<file path="src/rtl/hist_peak_finder_pkg.sv">
// Shared defaults and FSM encoding for the histogram peak finder.
// Optional build macro used by this block: PEAK_THRESH_EN.
package hist_peak_finder_pkg;

  localparam int NB_DEF     = 5;  // Nb: bin address width
  localparam int CW_DEF     = 8;  // peakMax: bin count width
  localparam int PIXELS_DEF = 3;  // PIXEL_NUM_PER_RAM
  localparam int PW_DEF     = 2;  // pixel index width, 2**PW >= PIXELS

  typedef enum logic {
    SCAN = 1'b0,
    HOLD = 1'b1
  } state_e;

endpackage

</file>
<file path="src/rtl/hist_peak_cmp.sv">
// Running-maximum select: picks the incoming bin or keeps the stored peak.
// The first bin of a pixel always loads; ties keep the lower (stored) address.
module hist_peak_cmp #(
  parameter int NB = 5,
  parameter int CW = 8
) (
  input  logic [CW-1:0] bin_count,
  input  logic [NB-1:0] bin_addr,
  input  logic [CW-1:0] max_cnt,
  input  logic [NB-1:0] max_addr,
  output logic [CW-1:0] sel_cnt,
  output logic [NB-1:0] sel_addr
);

  logic take;

  assign take     = (bin_addr == '0) || (bin_count > max_cnt);
  assign sel_cnt  = take ? bin_count : max_cnt;
  assign sel_addr = take ? bin_addr  : max_addr;

endmodule

</file>
<file path="src/rtl/hist_peak_finder.sv">
// Per-pixel histogram peak finder: scans a bin-count stream, emits one peak record per pixel.
// Optional build macro: PEAK_THRESH_EN adds peak_thresh input and no_peak output.
module hist_peak_finder
  import hist_peak_finder_pkg::*;
#(
  parameter int NB     = NB_DEF,
  parameter int CW     = CW_DEF,
  parameter int PIXELS = PIXELS_DEF,
  parameter int PW     = PW_DEF
) (
  input  logic          clk,
  input  logic          res,
  input  logic          bin_valid,
  output logic          bin_ready,
  input  logic [CW-1:0] bin_count,
  input  logic          bin_last,
  output logic          peak_valid,
  input  logic          peak_ready,
  output logic [PW-1:0] peak_pixel,
  output logic [NB-1:0] peak_bin,
  output logic [CW-1:0] peak_count,
  output logic          len_err,
  output logic          frame_done,
`ifdef PEAK_THRESH_EN
  input  logic [CW-1:0] peak_thresh,
  output logic          no_peak,
`endif
  output state_e        dbg_state
);

  // Handshake: a bin moves on bin_valid && bin_ready, a record on peak_valid && peak_ready;
  // peak_* are held constant from peak_valid rising until the record is taken.

  state_e        state, state_nxt;
  logic          ready_en;
  logic [NB-1:0] bin_addr;
  logic [PW-1:0] pix_idx;
  logic [CW-1:0] max_cnt;
  logic [NB-1:0] max_addr;
  logic [CW-1:0] sel_cnt;
  logic [NB-1:0] sel_addr;
  logic          addr_top;
  logic          bin_fire;
  logic          peak_fire;

  assign addr_top  = (bin_addr == {NB{1'b1}});
  assign bin_fire  = bin_valid && bin_ready;
  assign peak_fire = peak_valid && peak_ready;
  assign dbg_state = state;

  hist_peak_cmp #(.NB(NB), .CW(CW)) u_cmp (
    .bin_count (bin_count),
    .bin_addr  (bin_addr),
    .max_cnt   (max_cnt),
    .max_addr  (max_addr),
    .sel_cnt   (sel_cnt),
    .sel_addr  (sel_addr)
  );

  always_ff @(posedge clk or negedge res) begin
    if (!res) state <= SCAN;
    else      state <= state_nxt;
  end

  // ready_en holds bin_ready low for the first cycle out of reset.
  always_comb begin
    state_nxt  = state;
    bin_ready  = 1'b0;
    peak_valid = 1'b0;
    case (state)
      SCAN: begin
        bin_ready = ready_en;
        if (ready_en && bin_valid && (bin_last || addr_top)) state_nxt = HOLD;
      end
      HOLD: begin
        peak_valid = 1'b1;
        if (peak_ready) state_nxt = SCAN;
      end
      default: state_nxt = SCAN;
    endcase
  end

  always_ff @(posedge clk or negedge res) begin
    if (!res) begin
      ready_en   <= 1'b0;
      bin_addr   <= '0;
      pix_idx    <= '0;
      max_cnt    <= '0;
      max_addr   <= '0;
      peak_pixel <= '0;
      peak_bin   <= '0;
      peak_count <= '0;
      len_err    <= 1'b0;
      frame_done <= 1'b0;
`ifdef PEAK_THRESH_EN
      no_peak    <= 1'b0;
`endif
    end else begin
      ready_en   <= 1'b1;
      frame_done <= 1'b0;
      if (bin_fire) begin
        max_cnt  <= sel_cnt;
        max_addr <= sel_addr;
        bin_addr <= bin_addr + NB'(1);
        if (bin_last || addr_top) begin
          // The closing bin is already folded into sel_*, so the record is final here.
          peak_pixel <= pix_idx;
          peak_bin   <= sel_addr;
          peak_count <= sel_cnt;
          if (addr_top && !bin_last) len_err <= 1'b1;
`ifdef PEAK_THRESH_EN
          no_peak    <= (sel_cnt < peak_thresh);
`endif
        end
      end
      if (peak_fire) begin
        bin_addr   <= '0;
        pix_idx    <= (pix_idx == PW'(PIXELS - 1)) ? '0 : pix_idx + PW'(1);
        frame_done <= (peak_pixel == PW'(PIXELS - 1));
      end
    end
  end

endmodule

</file>
<file path="config.mk">
export PLATFORM = ihp-sg13g2
export DESIGN_NAME = hist_peak_finder
export DESIGN_NICKNAME = d
export VERILOG_FILES = /design/src/rtl/hist_peak_finder_pkg.sv /design/src/rtl/hist_peak_cmp.sv /design/src/rtl/hist_peak_finder.sv
export SDC_FILE = /design/constraint.sdc
export NUM_CORES = 1
export LEC_CHECK = 0
export ABC_AREA = 0
export BUFFER_PORTS_ARGS = -buffer_cell sg13g2_buf_2
export CAP_MARGIN = 0
export CELL_PAD_IN_SITES_DETAIL_PLACEMENT = 0
export CELL_PAD_IN_SITES_GLOBAL_PLACEMENT = 1
export CORE_AREA = 20 20 91 146
export CTS_CLUSTER_DIAMETER = 60
export DETAILED_ROUTE_END_ITERATION = 8
export DIE_AREA = 0 0 111 166
export PLACE_DENSITY_LB_ADDON = 0.1
export REMOVE_ABC_BUFFERS = 1
export SLEW_MARGIN = 20
export SYNTH_ARGS = -nofsm -noshare
export SYNTH_HDL_FRONTEND = slang
export SYNTH_SLANG_ARGS = --single-unit
</file>
<file path="constraint.sdc">
create_clock -name clk -period 1.42 [get_ports clk]
set_clock_uncertainty 0.2 [all_clocks]
set_input_delay 0.142 -clock clk [delete_from_list [all_inputs] [get_ports clk]]
set_output_delay 0.142 -clock clk [all_outputs]
set_load 0.01 [all_outputs]
</file>
==> results.cfg, run 1 <==
[sta]
final.setup.tns_ns = -3.618
hold_ws_ns = 0.01299
relSlewSlack_pct = 89.20
fmax_mhz = 629.0
setup_viol = 26
rsz0062_at_grt = yes
drv_fanout = 0
report.final.slew_viol_count = 0
worst_slew_pin_slew_ns = 0.2709
hold_viol = 0
layout_setup_ws_ns = -0.1698
period_share_pct = 112.0
period_minus_slack_ns = 1.590

[power_and_ir_drop]
p_switching_mw = 1.082
clkPwrFrac_pct = 10.7
leakage_nw = 274.7
peakVddDrop_mv = 6.301
p_sw_share_pct = 24.58
combPwrFrac_pct = 37.6
sequentialPowerShare_pct = 51.7
power_density_nw_per_um2 = 948.6
total_power_mw = 4.404
p_int_mw = 3.322

[final_layout]
area_growth_pct = 31.57
antenna_cells = 0
final-instance-count-excl-fill = 279
drive_gt1_share_pct = 26.16
final_nets = 293

[cts]
cts_tree = done
insertion_delay_ns = 0.23
htree_levels = 3
clock_sinks = 39
cts_buffer_depth = 2
cts.clk_slew.worst_paths_ns = 0.04
cts-root-buf = buf_4
cts_buffers = 9

[synth]
synth_top_area_cell = dfrbpq_1
ys_seq_elements = 39
yosys.area_share.xor_xnor_pct = 4.936
ys_warn_count = 1
synth_cell_types = 26
yosysSeqAreaShare_pct = 54.14
syn_area_um2 = 3529
syn_area_per_cell_um2 = 19.83
synth_mux_area_share_pct = 16.97
synthCells = 178
synth_compound_area_share_pct = 7.301
synth_comb_area_leader = multiplexers
synth-main-ff-cell = dfrbpq_1
yosysTopAreaCellShare_pct = 54.14
yosys.area_share.simple_pct = 12.54
ys_top_cells_by_area = dfrbpq_1 (54%), mux2_1 (17%), xnor2_1 (4.5%)

[floorplan]
rows = 32
n_tap_cell = 0
dieHeight_um = 166
core_um2 = 8535
io_pins = 33
die_w_um = 111
dieArea_um2 = 18430
start_util_pct = 41.35

[status]
violations = setup timing
status = complete, but fails checks

[hold_path]
hold_end = max_addr[1]$_DFFE_PN0P_
worstHoldPathType = in2reg
holdCritStartpoint = bin_valid
hold_path_depth = 4

[detailed_routing]
drt-initial-drc-count = 67
via_count = 1491
avgRoutedWirePerCell_um = 23.59
drc_errors = 0
firstDrtPassIters = 4
final_antenna_net_count = 0
finalWirelength_mm = 6.581
routed_via_density = 5.344

[worst_setup_path]
worstPathMaxFanout = 4
critPathRequiredTime_ns = 1.34
rrSetupSlack_ns = -0.17
start_kind = register
crit_path_end_kind = register
arrival_ns = 1.51
r2r_cells = 10
r2r-end = max_cnt[0]$_DFFE_PN0P_
critPathKind = reg2reg
reg2reg_from = max_cnt[5]$_DFFE_PN0P_

[global_routing]
antenna_found_initial = 0
grt_max_degree = 9
grt_pass1_wl_mm = 10.37
grt-ovfl-total = 0
grt_pass1_vias = 1635
grtUsageTotal_pct = 5.281

[placed_design]
finalWeightedCongestion = 0.4903
post-place-ws_ns = -0.2751
port_buffers = 32
dp_cells = 250
hpwlAfterDp_mm = 5.157

[job]
cap_violations = 0
[cells in the final DEF, fill, tap and decap left out, drive strengths merged]
cell	count
or2	1
a21oi	3
nor3	5
tiehi	1
xnor2	11
nand4	2
dfrbpq	39
a21o	5
mux2	33
nand3	3
buf	95
nand2	18
and2	5
nor4	3
nor2b	5
nand2b	1
a221oi	3
inv	12
dlygate4sd3	11
o21ai	13
xor2	1
nor2	9
[metrics by stage]
stage / cell area (um2) / util, %
floorplan: 3453 / -
global placement: 4131 / 48.41
detailed placement: 4131 / 48.41
CTS: 4527 / 53.04
global route: 4643 / 54.40
finish: 4643 / 54.40
[power by group through the flow]
stage / Combinational, mW / Clock (mW) / Sequential, mW
floorplan: 0.761 / 0 / 2.31
global placement: 1.36 / 0 / 2.27
detailed placement: 1.38 / 0 / 2.28
CTS: 1.58 / 0.487 / 2.27
global route: 1.79 / 0.530 / 2.32
finish: 1.65 / 0.473 / 2.28
[final cells by class]
type	instances	area (um2)
Clock inverter	1	5.443
Inverter	11	65.32
Timing Repair Buffer	97	1025
Multi-Input combinational cell	121	1490
Sequential cell	39	1920
Fill cell	476	3892
Tie cell	1	7.258
Clock buffer	9	130.6
[flip-flops by register name, summed over array words and instances (netlist names)]
| name | flops |
|---|---|
| bin_addr | 5 |
| len_err | 1 |
| max_cnt | 8 |
| max_addr | 5 |
| pix_idx | 2 |
| peak_pixel | 2 |
| peak_bin | 5 |
| peak_count | 8 |
| frame_done | 1 |
| dbg_state | 1 |
| ready_en | 1 |
[repair_timing]
action / CTS / global route
pin swaps: 12 / 6
resized for setup: 12 / 10
hold buffers: 8 / 3
endpoints found under the hold margin: 14 / 3
setup endpoints to repair: 26 / 26
setup buffers: 8 / 0
[per-layer routing]
metal / vias to the layer above / routed length (um) / GRT usage (%)
Metal1: 846 / - / -
Metal2: 633 / 4310 / 15.63
Metal3: 12 / 2225 / 6.595
Metal4: 0 / 45 / 0
Metal5: - / 0 / 0
[critical path, cell delays in order, from the launching register on]
cell and delay, ns:
dfrbpq_2 0.21, buf_8 0.08, xnor2_1 0.08, nand2_1 0.07, nor4_2 0.11, and2_1 0.13
a221oi_1 0.09, buf_2 0.12, nand2b_2 0.14, buf_8 0.11, mux2_1 0.13
[cells by family after synthesis]
group,after synthesis
buffers and inverters,17
AND/OR/NAND/NOR,52
other,1
AO/OA/AOI/OAI,24
XOR/XNOR,12
multiplexers,33
flip-flops,39
[Yosys cell counts (3+ instances only)]
library cell	number
nor3_1	5
nor2_1	8
nor4_1	3
nand2_1	18
mux2_1	33
o21ai_1	13
nor2b_1	3
nand3_1	3
buf_1	4
a21o_1	5
and2_1	5
xnor2_1	11
dfrbpq_1	39
inv_1	10
a221oi_1	3
[how the worst max path moves through the flow]
| stage | endpoint | startpoint | slack (ns) | cells after the start |
|---|---|---|---|---|
| after floorplan | max_cnt[7]$_DFFE_PN0P_ | max_cnt[0]$_DFFE_PN0P_ | -0.54 | 7 |
| after global placement | peak_count[1]$_DFFE_PN0P_ | bin_count[2] | -0.22 | 8 |
| after detailed placement | peak_count[3]$_DFFE_PN0P_ | bin_count[2] | -0.28 | 8 |
| after CTS | peak_count[3]$_DFFE_PN0P_ | max_cnt[2]$_DFFE_PN0P_ | -0.14 | 8 |
| after global routing | max_cnt[0]$_DFFE_PN0P_ | max_cnt[5]$_DFFE_PN0P_ | -0.25 | 10 |
| final | max_cnt[0]$_DFFE_PN0P_ | max_cnt[5]$_DFFE_PN0P_ | -0.17 | 10 |
(Power assumes the default switching activity.)
==> inputs of run 2 (changes only) <==
CTS_BUF_LIST = sg13g2_buf_16   (was default)
==> results.cfg, run 2 (synthesis results as in run 1) <==
[status]
status = complete, but fails checks
violations = setup timing

[sta]
drv_fanout = 0
hold_viol = 0
report.final.slew_viol_count = 0
rsz0062_at_grt = yes
period_minus_slack_ns = 1.586
period_share_pct = 111.7
relSlewSlack_pct = 90.08
fmax_mhz = 630.4
worst_slew_pin_slew_ns = 0.2487
layout_setup_ws_ns = -0.1664
setup_viol = 26

[power_and_ir_drop]
power_density_nw_per_um2 = 1089
clkPwrFrac_pct = 24.7
p_int_mw = 3.972
total_power_mw = 5.152
combPwrFrac_pct = 31.3
p_switching_mw = 1.179
p_sw_share_pct = 22.89
sequentialPowerShare_pct = 44.0
leakage_nw = 274.1
peakVddDrop_mv = 9.557

[placed_design]
hpwlAfterDp_mm = 5.157
post-place-ws_ns = -0.2751
finalWeightedCongestion = 0.4903
port_buffers = 32
dp_cells = 250

[cts]
htree_levels = 3
cts.clk_slew.worst_paths_ns = 0.02
insertion_delay_ns = 0.16
cts_tree = done
cts_buffer_depth = 2
cts_buffers = 9
cts-root-buf = buf_16
clock_sinks = 39

[floorplan]
io_pins = 33
start_util_pct = 41.35
core_um2 = 8535
die_w_um = 111
dieHeight_um = 166
rows = 32
n_tap_cell = 0
dieArea_um2 = 18430

[detailed_routing]
finalWirelength_mm = 6.426
drc_errors = 0
final_antenna_net_count = 0
drt-initial-drc-count = 62
avgRoutedWirePerCell_um = 23.98
via_count = 1474
routed_via_density = 5.500
firstDrtPassIters = 4

[final_layout]
final_cell_mix = buf_2 (40), dfrbpq_1 (36), buf_1 (36)
drive_gt1_share_pct = 25.37
final-instance-count-excl-fill = 268
layout_commonest_cell = buf_2
largestRegisters = max_cnt x8, peak_count x8
final_nets = 282
antenna_cells = 0
area_growth_pct = 34.09

[global_routing]
grt_pass1_wl_mm = 10.24
grt_pass1_vias = 1590
grt_max_degree = 9
antenna_found_initial = 0
grtUsageTotal_pct = 5.159
grt-ovfl-total = 0

[job]
cap_violations = 0

[worst_setup_path]
rrSetupSlack_ns = -0.17
worstPathMaxFanout = 3
r2r-end = peak_count[1]$_DFFE_PN0P_
r2r_cells = 9
reg2reg_from = max_cnt[5]$_DFFE_PN0P_
crit_end = peak_count[1]$_DFFE_PN0P_
crit_path_end_kind = register
arrival_ns = 1.43
startpoint = max_cnt[5]$_DFFE_PN0P_
start_kind = register
critPathRequiredTime_ns = 1.26
critPathKind = reg2reg

[hold_path]
worstHoldPathType = in2reg
hold_path_depth = 3
-- run 2: cell count changes in the layout (fill, tap and decap cells not counted), sizes merged --
cell         previous run  this run
dlygate4sd3            11         1
buf                    95        94
-- run 2: worst min path at each step --
stage / from / endpoint / slack (ns)
after floorplan: peak_ready / dbg_state$_DFF_PN0_ / 0.02
after global placement: peak_pixel[0]$_DFFE_PN0P_ / frame_done$_DFF_PN0_ / 0.06
after detailed placement: peak_pixel[0]$_DFFE_PN0P_ / frame_done$_DFF_PN0_ / 0.07
after CTS: bin_last / len_err$_DFFE_PN0P_ / 0.01
after global routing: bin_last / len_err$_DFFE_PN0P_ / 0.01
final: bin_last / len_err$_DFFE_PN0P_ / 0.02
-- run 2: critical path: stages, from the launching register on --
cell      delay (ns)
dfrbpq_1        0.18
inv_1           0.06
o21ai_1         0.15
a221oi_1        0.10
a21o_1          0.13
a221oi_1        0.13
buf_2           0.15
buf_8           0.09
mux2_1          0.16
mux2_1          0.12
-- run 2: what timing repair did --
item,CTS,global route
setup buffers,6,1
pin swaps,10,4
gates resized for setup,11,4
hold buffers,1,0
setup endpoints to repair,26,26
endpoints found under the hold margin,1,0
-- run 2: power by group through the flow --
stage               registers [mW]  logic [mW]  clock network (mW)
global route                  2.31        1.75                1.33
finish                        2.27        1.61                1.27
CTS                           2.28        1.57                1.29
floorplan                     2.31       0.761                   0
global placement              2.27        1.36                   0
detailed placement            2.28        1.38                   0
-- run 2: stage by stage --
stage	hold WS [ns]	TNS [ns]	util (%)	cell area, um2
after floorplan	0.01582	-9.966	-	3453
final	0.01546	-3.231	55.44	4732
after detailed placement	0.07010	-4.990	48.41	4131
after global routing	0.01181	-5.489	55.44	4732
after global placement	0.06356	-3.803	48.41	4131
after CTS	0.01084	-2.583	54.85	4681
-- run 2: final cells by class --
class | instances | area, um2
fillers | 465 | 3803
repair buffers | 86 | 843.7
tie cells | 1 | 7.258
flip-flops and latches | 39 | 1916
multi-input cells | 121 | 1490
clock inverters | 1 | 5.443
inverters | 11 | 61.69
clock buffers | 9 | 408.2
-- run 2: metal layers --
metal / routed length, um / GRT usage (%) / vias to the layer above
Metal1: - / - / 824
Metal2: 4073 / 15.33 / 631
Metal3: 2232 / 6.400 / 19
Metal4: 120 / 0 / 0
Metal5: 0 / 0 / -
